**config.mk**
```make
export PLATFORM = ihp-sg13g2
export DESIGN_NAME = conv_row_scheduler_flat
export DESIGN_NICKNAME = d
export VERILOG_FILES = /design/src/rtl/conv_pkg.sv /design/src/rtl/conv_row_scheduler_if.sv /design/src/rtl/conv_slice_counter.sv /design/src/rtl/conv_row_scheduler.sv /design/src/flat_wrapper.sv
export SDC_FILE = /design/constraint.sdc
export NUM_CORES = 1
export LEC_CHECK = 0
export BUFFER_PORTS_ARGS = -buffer_cell sg13g2_buf_4
export CAP_MARGIN = 30
export CORE_AREA = 18 18 236 239
export CTS_CLUSTER_DIAMETER = 50
export CTS_CLUSTER_SIZE = 6
export DETAILED_ROUTE_END_ITERATION = 10
export DIE_AREA = 0 0 254 257
export PLACE_DENSITY = 0.73
export SLEW_MARGIN = 20
export SYNTH_ARGS = -nofsm -noshare
export SYNTH_HDL_FRONTEND = slang
export SYNTH_SLANG_ARGS = --single-unit
export TNS_END_PERCENT = 20
```
**constraint.sdc**
```tcl
create_clock -name clk -period 1.1 [get_ports clk]
set_input_delay 0.275 -clock clk [delete_from_list [all_inputs] [get_ports clk]]
set_output_delay 0.275 -clock clk [all_outputs]
set_load 0.1 [all_outputs]
```
**src/rtl/conv_pkg.sv**
```systemverilog
// Shared types and sizing helpers for the convolution row scheduler.
package conv_pkg;

   localparam int unsigned IdxW = 11;

   typedef enum logic [2:0] {
      StIdle,
      StClear,
      StAccum,
      StOutput,
      StDone
   } state_e;

   function automatic int unsigned mac_cycles(input int unsigned d, input int unsigned f);
      return d * f * f + 2;
   endfunction

   function automatic int unsigned out_rows(input int unsigned h, input int unsigned f);
      return h - f + 1;
   endfunction

   function automatic int unsigned slices(input int unsigned h, input int unsigned f);
      return 2 * out_rows(h, f);
   endfunction

endpackage

```
**src/rtl/conv_row_scheduler_if.sv**
```systemverilog
// Valid/ready slice result stream from the scheduler to its consumer.
interface conv_row_scheduler_if #(
   parameter int unsigned DATA_WIDTH = 16,
   parameter int unsigned NU         = 14
);
   import conv_pkg::*;

   logic                     out_valid;
   logic                     out_ready;
   logic [IdxW-1:0]          out_index;
   logic [NU*DATA_WIDTH-1:0] out_data;

   modport master (
      output out_valid,
      output out_index,
      output out_data,
      input  out_ready
   );

   modport slave (
      input  out_valid,
      input  out_index,
      input  out_data,
      output out_ready
   );

endinterface

```
**src/rtl/conv_slice_counter.sv**
```systemverilog
// Tracks the current output row, column half and slice index of a pass.
module conv_slice_counter
   import conv_pkg::*;
#(
   parameter int unsigned NU = 14,
   parameter int unsigned H  = 30,
   parameter int unsigned F  = 3
) (
   input  logic            clk,
   input  logic            reset,
   input  logic            clear,
   input  logic            advance,
   output logic [IdxW-1:0] row_number,
   output logic [IdxW-1:0] column,
   output logic [IdxW-1:0] out_index,
   output logic            last
);

   localparam logic [IdxW-1:0] LastIdx = IdxW'(slices(H, F) - 1);
   localparam logic [IdxW-1:0] NuVal   = IdxW'(NU);

   logic [IdxW-1:0] row_q, row_d;
   logic [IdxW-1:0] col_q, col_d;
   logic [IdxW-1:0] idx_q, idx_d;

   always_ff @(posedge clk or negedge reset) begin
      if (!reset) begin
         row_q <= '0;
         col_q <= '0;
         idx_q <= '0;
      end else begin
         row_q <= row_d;
         col_q <= col_d;
         idx_q <= idx_d;
      end
   end

   always_comb begin
      row_d = row_q;
      col_d = col_q;
      idx_d = idx_q;
      if (clear) begin
         row_d = '0;
         col_d = '0;
         idx_d = '0;
      end else if (advance) begin
         idx_d = idx_q + 1'b1;
         col_d = (col_q == NuVal) ? '0 : NuVal;
         // The row moves on only after its second half has been delivered.
         if (col_q == NuVal) begin
            row_d = row_q + 1'b1;
         end
      end
   end

   assign row_number = row_q;
   assign column     = col_q;
   assign out_index  = idx_q;
   assign last       = (idx_q == LastIdx);

endmodule

```
**src/rtl/conv_row_scheduler.sv**
```systemverilog
// Sequences clear/accumulate/output for every row half of a layer pass.
module conv_row_scheduler
   import conv_pkg::*;
#(
   parameter int unsigned DATA_WIDTH = 16,
   parameter int unsigned D          = 1,
   parameter int unsigned H          = 30,
   parameter int unsigned W          = 30,
   parameter int unsigned F          = 3,
   parameter int unsigned NU         = (W - F + 1) / 2
) (
   input  logic                     clk,
   input  logic                     reset,
   input  logic                     start,
   input  logic                     abort,
   output logic                     busy,
   output logic                     done,
   output logic [IdxW-1:0]          row_number,
   output logic [IdxW-1:0]          column,
   output logic                     cu_reset,
   input  logic [NU*DATA_WIDTH-1:0] cu_results,
   conv_row_scheduler_if.master     out_if
);

   localparam int unsigned MacCycles = mac_cycles(D, F);
   localparam int unsigned CntW      = $clog2(MacCycles) + 1;
   localparam logic [CntW-1:0] MacLast = CntW'(MacCycles - 1);

   state_e                  state_q, state_d;
   logic [CntW-1:0]         cnt_q, cnt_d;
   logic [NU*DATA_WIDTH-1:0] data_q, data_d;
   logic [IdxW-1:0]         idx;
   logic                    slice_last;
   logic                    handshake;
   logic                    abort_act;
   logic                    clear;
   logic                    advance;

   assign handshake = (state_q == StOutput) && out_if.out_ready;
   assign abort_act = (state_q != StIdle) && abort;
   // Clearing on the final handshake leaves the position at zero already in DONE.
   assign clear     = ((state_q == StIdle) && start) || abort_act || (handshake && slice_last);
   assign advance   = handshake && !abort;

   conv_slice_counter #(
      .NU (NU),
      .H  (H),
      .F  (F)
   ) u_slice_counter (
      .clk        (clk),
      .reset      (reset),
      .clear      (clear),
      .advance    (advance),
      .row_number (row_number),
      .column     (column),
      .out_index  (idx),
      .last       (slice_last)
   );

   always_ff @(posedge clk or negedge reset) begin
      if (!reset) begin
         state_q <= StIdle;
         cnt_q   <= '0;
         data_q  <= '0;
      end else begin
         state_q <= state_d;
         cnt_q   <= cnt_d;
         data_q  <= data_d;
      end
   end

   always_comb begin
      state_d = state_q;
      unique case (state_q)
         StIdle:   if (start) state_d = StClear;
         StClear:  state_d = StAccum;
         StAccum:  if (cnt_q == MacLast) state_d = StOutput;
         StOutput: if (out_if.out_ready) state_d = slice_last ? StDone : StClear;
         StDone:   state_d = StIdle;
         default:  state_d = StIdle;
      endcase
      if (abort_act) begin
         state_d = StIdle;
      end
   end

   always_comb begin
      cnt_d  = cnt_q;
      data_d = data_q;
      if (state_q == StClear) begin
         cnt_d = '0;
      end else if (state_q == StAccum) begin
         cnt_d = cnt_q + 1'b1;
         if (cnt_q == MacLast) begin
            data_d = cu_results;
         end
      end
   end

   always_comb begin
      busy             = (state_q != StIdle);
      done             = (state_q == StDone);
      cu_reset         = (state_q != StAccum);
      out_if.out_valid = (state_q == StOutput);
      out_if.out_index = idx;
      out_if.out_data  = data_q;
   end

endmodule

```
**src/flat_wrapper.sv**
```systemverilog
// flat-port wrapper written by rule: the top's interface ports become plain ports
module conv_row_scheduler_flat import conv_pkg::*;
#(
   parameter int unsigned DATA_WIDTH = 16,
   parameter int unsigned D          = 1,
   parameter int unsigned H          = 30,
   parameter int unsigned W          = 30,
   parameter int unsigned F          = 3,
   parameter int unsigned NU         = (W - F + 1) / 2
)
  (clk, reset, start, abort, busy, done, row_number, column, cu_reset, cu_results, out_if_out_valid, out_if_out_index, out_if_out_data, out_if_out_ready);
  conv_row_scheduler_if #(.DATA_WIDTH(DATA_WIDTH), .NU(NU)) out_if_i ();
  input  logic clk;
  input  logic reset;
  input  logic start;
  input  logic abort;
  output logic busy;
  output logic done;
  output logic [IdxW-1:0] row_number;
  output logic [IdxW-1:0] column;
  output logic cu_reset;
  input  logic [NU*DATA_WIDTH-1:0] cu_results;
  output wire logic [$bits(out_if_i.out_valid)-1:0] out_if_out_valid;
  output wire logic [$bits(out_if_i.out_index)-1:0] out_if_out_index;
  output wire logic [$bits(out_if_i.out_data)-1:0] out_if_out_data;
  input wire logic [$bits(out_if_i.out_ready)-1:0] out_if_out_ready;
  assign out_if_out_valid = out_if_i.out_valid;
  assign out_if_out_index = out_if_i.out_index;
  assign out_if_out_data = out_if_i.out_data;
  assign out_if_i.out_ready = out_if_out_ready;
  conv_row_scheduler #(.DATA_WIDTH(DATA_WIDTH), .D(D), .H(H), .W(W), .F(F), .NU(NU)) u_core (.clk(clk), .reset(reset), .start(start), .abort(abort), .busy(busy), .done(done), .row_number(row_number), .column(column), .cu_reset(cu_reset), .cu_results(cu_results), .out_if(out_if_i));
endmodule
```
==> results of run 1 <==
## power by group
| group | internal, uW | total, uW | switching [uW] |
|---|---|---|---|
| registers | 12800 | 13000 | 183 |
| clock network | 7060 | 10200 | 3120 |
| logic | 1330 | 3590 | 2260 |
## critical path: stages (launching register included)
cell and delay, ns:
dfrbpq_2 0.20, buf_2 0.09, nor2_2 0.07, buf_2 0.08, and2_1 0.10, buf_8 0.11
## layer usage
metal / GRT usage (%) / share of wire, % / wire, um
Metal2: 22.0 / 54 / 26200
Metal4: 0.0608 / 0.57 / 280
Metal3: 15.8 / 46 / 22500
Metal5: 0 / 0 / 0
## cell usage after synthesis (2+ instances only)
cell and instances:
buf_2 6, buf_4 2, nor2_2 4, nor3_1 3, nand2b_1 6, nand4_1 7
nor4_2 2, nor2_1 27, buf_8 22, and2_1 5, xor2_1 18, mux2_1 225
o21ai_1 12, nor2b_1 2, nand2_1 8, and3_1 2, nand2_2 2, xnor2_1 5
a21o_1 2, a22oi_1 2, dfrbpq_1 255, nor4_1 4, inv_1 5, a21oi_1 6
nand3_1 11, buf_1 16
## logic make-up (layout without fill, tap and decap cells)
group	count (synthesis)	after routing	share of synthesized area (%)
AOI/OAI and AO/OA	23	23	1.20
xor gates and xnor gates	23	23	1.78
buffers and inverters	52	732	4.04
DFF	255	255	66.8
muxes	225	225	21.8
other	1	8	0.0388
and+or+nand+nor	87	87	4.34
## path summary, 6_finish.rpt
kind | to | slack, ns | cells past startpoint
worst max-delay path | done | -0.13 | 5
worst min-delay path | u_core.out_if.out_data[165]$_DFFE_PN0P_ | 0.15 | 2
worst max register to register | u_core.out_if.out_data[190]$_DFFE_PN0P_ | -0.12 | 10
worst min register to register | u_core.out_if.out_data[53]$_DFFE_PN0P_ | 0.32 | 1
max in group asynchronous | u_core.out_if.out_data[137]$_DFFE_PN0P_ | 0.49 | 3
min in group asynchronous | u_core.out_if.out_data[44]$_DFFE_PN0P_ | 0.29 | 2
## metrics by stage
stage	setup slack, ns	TNS (ns)	power [uW]	utilization (%)
6_report	-0.134	-6.97	26700	65.0
2_1_floorplan	-0.416	-78.00	15100	-
5_1_grt	-0.194	-19.80	27300	65.0
3_3_place_gp	-0.134	-14.92	16400	56.2
3_5_place_dp	-0.302	-20.87	16400	56.2
4_1_cts	-0.145	-15.48	26700	63.5
## sequential cells by signal, indices dropped and copies added (netlist names)
register	cells
u_core.state_q	3
u_core.u_slice_counter.column	1
u_core.u_slice_counter.row_number	11
u_core.out_if.out_data	224
u_core.u_slice_counter.out_index	11
u_core.cnt_q	5
## area by class of cell
cell class,count,area [um2],share of cell area (%)
inverters,6,38.1,0.123
multi-input cells,358,5540,17.9
clock buffers,59,2440,7.87
clock inverters,9,59.9,0.193
tie cells,8,58.1,0.187
repair buffers,658,10300,33.4
flip-flops and latches,255,12500,40.4
## repair_timing
| item | CTS | global route |
|---|---|---|
| endpoints found under the setup margin | 247 | 263 |
| pin swaps | 24 | 10 |
| endpoints found under the hold margin | 0 | 0 |
| setup buffers | 17 | 16 |
| hold buffers | 0 | 0 |
| resized for setup | 99 | 51 |
==> flow_metrics.tcl, run 1 <==
set metrics [dict create \
    outcome "complete, but fails checks" \
    violations "negative setup slack" \
    clk_latency_ns 0.31 \
    dpl_cell_area_mm2 0.0268 \
    power.density_mw_per_mm2 863 \
    area_delta_synth_final_pct 65.5 \
    cts.clk_slew.worst_paths_ns 0.02 \
    nNetsFinal 1571 \
    cts_htree_levels 3 \
    rsz0062_at_grt "true" \
    drv_fanout 0 \
    drv_cap 0 \
    setup_viol 128 \
    drt_iter0_drc 263 \
    avgSynthCellArea_um2 28.1 \
    io_buffers 481 \
    num_vias 7527 \
    layout_commonest_cell "buf_4" \
    critPathLaunchType "flip-flop" \
    worst_pin_slew_ns 0.236 \
    setup_slack_ns -0.134 \
    fmax_mhz 811 \
    synth_seq_area_share_pct 66.8 \
    diodes 0 \
    yosysTopAreaCell "dfrbpq_1" \
    dr.pass1.iters 4 \
    max_slew_margin_pct 90.6 \
    clockBufferDepth 3 \
    grt_pass1_vias 8286 \
    fill_cells 1987 \
    fp-row-count 58 \
    ant_nets 0 \
    period_share_pct 112 \
    initial_core_util_pct 39.2 \
    crit_path_end_kind "output pin" \
    r2r-start "u_core.state_q[1]$_DFFE_PN0P_" \
    viasPerCell 5.56 \
    layout.cells.non_filler 1353 \
    core_area_mm2 0.0477 \
    placedCellCount 1255 \
    arrival_ns 0.96 \
    grt_pass1_wl_mm 68.2 \
    startpoint "u_core.state_q[1]$_DFFE_PN0P_" \
    dieHeight_um 257 \
    synth_cells 666 \
    fin_area_mm2 0.0310 \
    final_hold_viol_count 0 \
    syn_area_mm2 0.0187 \
    die_w_um 254 \
    drc 0 \
    clockRootBuffer "buf_8" \
    synth_top_cells_by_area "dfrbpq_1 (67%), mux2_1 (22%), buf_8 (2.8%)" \
    grt_usage_pct 9.30 \
    ioPinCount 490 \
    crit_required_ns 0.82 \
    drive_gt1_share_pct 50.9 \
    hp-class "input pin to flip-flop" \
    cts_tree "done" \
    p_leak_uw 1.43 \
    synth_cell_types 33 \
    hold_ws_ns 0.154 \
    nWellTaps 0 \
    drv_slew 0 \
    antenna_found_initial 0 \
    dieArea_mm2 0.0653 \
    ys_ff_latch 255 \
    place_hpwl_mm 38.7 \
    fin_skew_ns 0.0103 \
    cp_max_fo 4 \
    cts_made_buffers 55 \
    gr-total-overflow 0 \
    synth_top_area_share_pct 66.8 \
    wl_per_cell_um 36.2 \
    grt_max_degree 9 \
    cts.sinks 255 \
    yosysWarnings 1 \
    dominantRegCellSynth "dfrbpq_1" \
    hp-start "cu_results[165]" \
    drt-total-wl_mm 49.0 \
    irDropWorstVdd_uv 7770 \
    critPathKind "flip-flop to output pin" \
    fin_crit_ns 1.23 \
    final_cell_mix "buf_4 (473), dfrbpq_1 (252), mux2_1 (225)" \
    gp_congestion 0.635 \
]
Power figures use the tool's default switching activity.
==> run 2, diff against run 1 <==
--- a/config.mk
+++ b/config.mk
@@ -12,6 +12,7 @@
 export CTS_CLUSTER_SIZE = 6
 export DETAILED_ROUTE_END_ITERATION = 10
 export DIE_AREA = 0 0 254 257
+export MAX_ROUTING_LAYER = Metal4
 export PLACE_DENSITY = 0.73
 export SLEW_MARGIN = 20
 export SYNTH_ARGS = -nofsm -noshare
==> flow_metrics.tcl, run 2 (synthesis gave the netlist of run 1 again) <==
set metrics [dict create \
    final_cell_mix "buf_4 (473), dfrbpq_1 (253), mux2_1 (225)" \
    critPathLaunchType "flip-flop" \
    viasPerCell 5.59 \
    cp_max_fo 8 \
    dieHeight_um 257 \
    die_w_um 254 \
    power.density_mw_per_mm2 861 \
    cts_made_buffers 55 \
    fill_cells 1991 \
    clockBufferDepth 3 \
    rsz0062_at_grt "true" \
    ant_nets 0 \
    dr.pass1.iters 4 \
    crit_top_cell "buf_16" \
    critPathKind "flip-flop to flip-flop" \
    outcome "complete, but fails checks" \
    cts_htree_levels 3 \
    fin_crit_ns 1.23 \
    period_share_pct 112 \
    fin_setup_tns_ns -7.76 \
    cts_hold_buf 0 \
    grt_usage_pct 12.9 \
    worst_pin_slew_ns 0.231 \
    drv_fanout 0 \
    place_hpwl_mm 38.7 \
    drv_slew 0 \
    r2r_end "u_core.out_if.out_data[187]$_DFFE_PN0P_" \
    fmax_mhz 810 \
    grt_pass1_vias 8381 \
    fin_skew_ns 0.0116 \
    slowest_stage "dfrbpq_2" \
    num_vias 7579 \
    r2r-start "u_core.state_q[1]$_DFFE_PN0P_" \
    violations "negative setup slack" \
    cp_cell_sequence "inv_4 -> nor2_2 -> nand2_2 -> or4_1 -> buf_2 -> buf_16 -> buf_16 -> buf_16 -> buf_16 -> mux2_1" \
    drc 0 \
    final_hold_viol_count 0 \
    io_buffers 481 \
    drt_iter0_drc 263 \
    fp-row-count 58 \
    diodes 0 \
    drive_gt1_share_pct 50.8 \
    layout_commonest_cell "buf_4" \
    drt-total-wl_mm 49.2 \
    gp_congestion 0.803 \
    nWellTaps 0 \
    ioPinCount 490 \
    p_leak_uw 1.43 \
    core_area_mm2 0.0477 \
    nNetsFinal 1575 \
    antenna_found_initial 0 \
    dieArea_mm2 0.0653 \
    drv_cap 0 \
    place_ws_ns -0.302 \
    gr-total-overflow 0 \
    arrival_ns 1.42 \
    dpl_cell_area_mm2 0.0268 \
    crit_path_end_kind "flip-flop" \
    setup_viol 138 \
    initial_core_util_pct 39.2 \
    grt_pass1_wl_mm 68.4 \
    wl_per_cell_um 36.3 \
    whs_endpoint "u_core.out_if.out_data[165]$_DFFE_PN0P_" \
    crit_required_ns 1.28 \
    setup_slack_ns -0.134 \
    irDropWorstVdd_uv 8290 \
    hp-class "input pin to flip-flop" \
    largest_reg_flops 224 \
    rrSetupSlack_ns -0.13 \
    p_total_uw 26700 \
    fin_area_mm2 0.0310 \
    cts.clk_slew.worst_paths_ns 0.02 \
    cts.sinks 255 \
    clockRootBuffer "buf_8" \
    cts_tree "done" \
    area_delta_synth_final_pct 65.5 \
    min_path_cells 2 \
    critPathMaxStageDelay_ns 0.20 \
    r2r_cells 10 \
    grt_max_degree 9 \
    hp-start "cu_results[165]" \
    max_slew_margin_pct 90.8 \
    clk_latency_ns 0.31 \
]
-- run 2: changes by cell type in the layout (fill, tap and decap cells not counted) --
cell / change
nand2_1: -2
dfrbpq_1: +1
dfrbpq_2: -1
buf_2: +1
buf_1: +4
nand2_2: +2
buf_16: -1
-- run 2: area by class of cell --
type	count	area [um2]	share of cell area, %
flip-flops and latches	255	12500	40.3
repair buffers	662	10300	33.4
multi-input cells	358	5540	17.9
clock buffers	59	2440	7.87
clock inverters	9	59.9	0.193
tie cells	8	58.1	0.187
inverters	6	38.1	0.123
-- run 2: worst max-delay path by stage --
stage,start,end,depth (start not counted)
after detailed placement,u_core.state_q[1]$_DFFE_PN0P_,u_core.out_if.out_data[188]$_DFFE_PN0P_,9
after global placement,out_if_out_ready,u_core.u_slice_counter.out_index[8]$_DFFE_PN0P_,8
after CTS,u_core.state_q[1]$_DFFE_PN0P_,done,5
final,u_core.state_q[1]$_DFFE_PN0P_,u_core.out_if.out_data[187]$_DFFE_PN0P_,10
after floorplan,u_core.state_q[1]$_DFFE_PN0P_,u_core.u_slice_counter.out_index[4]$_DFFE_PN0P_,8
after global routing,u_core.state_q[1]$_DFFE_PN0P_,out_if_out_valid,5
-- run 2: layer usage --
layer	routed length, um	share of wire, %	GRT usage [%]	up-vias
Metal5	0	0	-	-
Metal4	444	0.90	0.0608	0
Metal3	22500	46	15.8	58
Metal2	26200	53	22.0	3610
Metal1	-	-	-	3911
-- run 2: what timing repair did --
action                     in CTS  in global routing
setup buffers                  17                 21
setup endpoints to repair     247                263
gates resized for setup        99                 50
pin swaps                      24                 12
-- run 2: per-stage QoR --
stage / utilization [%] / instances / hold WS [ns]
finish: 65.0 / 1357 / 0.153
global route: 65.0 / 1357 / 0.112
CTS: 63.5 / 1339 / 0.126
detailed placement: 56.2 / 1255 / 0.312
global placement: 56.2 / 1254 / 0.311
floorplan: - / 673 / 0.278
-- run 2: worst max-delay path, delay by kind of cell (launching register included) --
family	cells	cell delay, ns
multiplexers	1	0.14
buffers and inverters	6	0.45
AND/OR/NAND/NOR	3	0.31
flip-flops	1	0.20
-- run 2: power breakdown --
group | internal (uW) | switching, uW
sequential | 12800 | 181
clock | 7060 | 3110
combinational | 1300 | 2260
total | 21100 | 5540
==> run 3, diff against run 2 <==
--- a/config.mk
+++ b/config.mk
@@ -5,7 +5,7 @@
 export SDC_FILE = /design/constraint.sdc
 export NUM_CORES = 1
 export LEC_CHECK = 0
-export BUFFER_PORTS_ARGS = -buffer_cell sg13g2_buf_4
+export BUFFER_PORTS_ARGS = -buffer_cell sg13g2_buf_1
 export CAP_MARGIN = 30
 export CORE_AREA = 18 18 236 239
 export CTS_CLUSTER_DIAMETER = 50
@@ -14,6 +14,7 @@
 export DIE_AREA = 0 0 254 257
 export MAX_ROUTING_LAYER = Metal4
 export PLACE_DENSITY = 0.73
+export REMOVE_ABC_BUFFERS = 1
 export SLEW_MARGIN = 20
 export SYNTH_ARGS = -nofsm -noshare
 export SYNTH_HDL_FRONTEND = slang
==> constraint.sdc (replaced) <==
create_clock -name clk -period 1.01 [get_ports clk]
set_input_delay 0.2525 -clock clk [delete_from_list [all_inputs] [get_ports clk]]
set_output_delay 0.2525 -clock clk [all_outputs]
set_load 0.1 [all_outputs]
==> flow_metrics.tcl, run 3 (synthesis gave the netlist of run 1 again) <==
set metrics [dict create \
    outcome "complete, but fails checks" \
    violations "negative setup slack" \
    seqCellArea_mm2 0.0125 \
    power_frac_comb_pct 12.7 \
    fin_area_mm2 0.0300 \
    place_hpwl_mm 36.6 \
    cp_max_fo 8 \
    drt-total-wl_mm 48.6 \
    period_share_pct 124 \
    p_total_uw 28600 \
    crit_path_end_kind "flip-flop" \
    clk_latency_ns 0.31 \
    cts_made_buffers 54 \
    cts_tree "done" \
    hold_ws_ns 0.127 \
    p_int_uw 22600 \
    seq_power_share_pct 49.4 \
    ioPinCount 490 \
    final_hold_viol_count 0 \
    setup_viol 253 \
    num_vias 7679 \
    diodes 0 \
    clockRootBuffer "buf_8" \
    layout_commonest_cell "buf_1" \
    nNetsFinal 1594 \
    p_leak_uw 1.48 \
    drv_fanout 0 \
    crit_required_ns 1.19 \
    drv_cap 0 \
    worst_pin_slew_ns 0.223 \
    dr.pass1.iters 4 \
    drt_iter0_drc 320 \
    initial_core_util_pct 39.2 \
    gp_congestion 0.788 \
    nWellTaps 0 \
    largest_reg_flops 224 \
    setup_slack_ns -0.237 \
    fin_setup_tns_ns -45.76 \
    antenna_found_initial 0 \
    cts_htree_levels 3 \
    critPathLaunchType "flip-flop" \
    io_buffers 481 \
    fp-row-count 58 \
    dieArea_mm2 0.0653 \
    postLayoutCoreUtil_pct 62.8 \
    power_switching_uw 5980 \
    wl_metal2_mm 27.4 \
    ant_nets 0 \
    rsz0062_at_grt "true" \
    cts.clk_slew.worst_paths_ns 0.02 \
    drv_slew 0 \
    grt_usage_pct 12.5 \
    drc 0 \
    area_delta_synth_final_pct 60.1 \
    viasPerCell 5.58 \
    wl_metal3_mm 20.4 \
    drive_gt1_share_pct 34.1 \
    multi_input_area_mm2 0.00549 \
    critPathKind "flip-flop to flip-flop" \
    gr-total-overflow 0 \
    power.clock.fraction_pct 38.0 \
    hp-class "input pin to flip-flop" \
    dieHeight_um 257 \
    irDropWorstVdd_uv 35900 \
    dr_wl_metal4_um 771 \
    power.density_mw_per_mm2 955 \
    fmax_mhz 802 \
    arrival_ns 1.43 \
    final_cell_mix "buf_1 (304), dfrbpq_1 (244), mux2_1 (225)" \
    grt_max_degree 9 \
    clockBufferDepth 3 \
    fin_skew_ns 0.00924 \
    core_area_mm2 0.0477 \
    fill_cells 2021 \
    dpl_cell_area_mm2 0.0240 \
    grt_pass1_wl_mm 66.6 \
    cts.sinks 255 \
    switching_share_pct 20.9 \
    fin_crit_ns 1.25 \
    wl_per_cell_um 35.3 \
    topRoutingLayerUsed "Metal4" \
    die_w_um 254 \
    grt_pass1_vias 8454 \
    max_slew_margin_pct 91.1 \
]
-- run 3: cell types whose count changed in the layout (fill, tap and decap cells not counted), sizes merged --
cell / previous run / this run
buf: 721 / 739
-- run 3: what timing repair did --
action	4_1_cts	5_1_grt
endpoints found under the hold margin	0	0
hold buffers	0	0
pin swaps	12	12
gates resized for setup	174	245
setup buffers	23	27
endpoints found under the setup margin	305	458
-- run 3: final cells by class --
class	count	share of cell area, %
inverters	6	0.127
clock buffers	57	7.98
repair buffers	682	31.4
multi-input cells	358	18.3
tie cells	8	0.194
flip-flops and latches	255	41.8
clock inverters	9	0.200
-- run 3: critical path, stage by stage (launching register included) --
cell,delay [ns]
dfrbpq_2,0.19
buf_2,0.08
nand2b_2,0.13
buf_8,0.09
nor4_2,0.13
buf_8,0.13
nand4_1,0.16
xor2_1,0.15
nor2_1,0.06
-- run 3: path summary, 6_finish.rpt --
kind / from / endpoint / slack (ns) / cells after the start
setup reg to reg: u_core.state_q[2]$_DFFE_PN0P_ / u_core.u_slice_counter.out_index[6]$_DFFE_PN0P_ / -0.24 / 8
max in group asynchronous: reset / u_core.out_if.out_data[49]$_DFFE_PN0P_ / 0.25 / 5
hold / removal: cu_results[29] / u_core.out_if.out_data[29]$_DFFE_PN0P_ / 0.13 / 2
setup / recovery: u_core.state_q[2]$_DFFE_PN0P_ / u_core.u_slice_counter.out_index[6]$_DFFE_PN0P_ / -0.24 / 8
hold reg to reg: u_core.out_if.out_data[149]$_DFFE_PN0P_ / u_core.out_if.out_data[149]$_DFFE_PN0P_ / 0.32 / 1
min in group asynchronous: reset / u_core.out_if.out_data[50]$_DFFE_PN0P_ / 0.34 / 3
-- run 3: stage by stage --
step / std cells / setup slack [ns]
floorplan: 627 / -3.59
global placement: 1263 / -0.215
detailed placement: 1265 / -0.406
CTS: 1354 / -0.238
global route: 1375 / -0.303
finish: 1375 / -0.237
-- run 3: routing by layer --
layer	GRT usage [%]	up-vias
Metal4	0.0405	0
Metal1	-	3946
Metal5	-	-
Metal2	22.6	3638
Metal3	14.3	95
-- run 3: power by group through the flow --
| stage | registers [uW] | clock network, uW | logic, uW |
|---|---|---|---|
| 5_1_grt | 14200 | 11300 | 3770 |
| 2_1_floorplan | 15700 | 0 | 533 |
| 4_1_cts | 14100 | 10900 | 3350 |
| 3_3_place_gp | 14200 | 0 | 3190 |
| 6_report | 14100 | 10900 | 3630 |
| 3_5_place_dp | 14200 | 0 | 3230 |
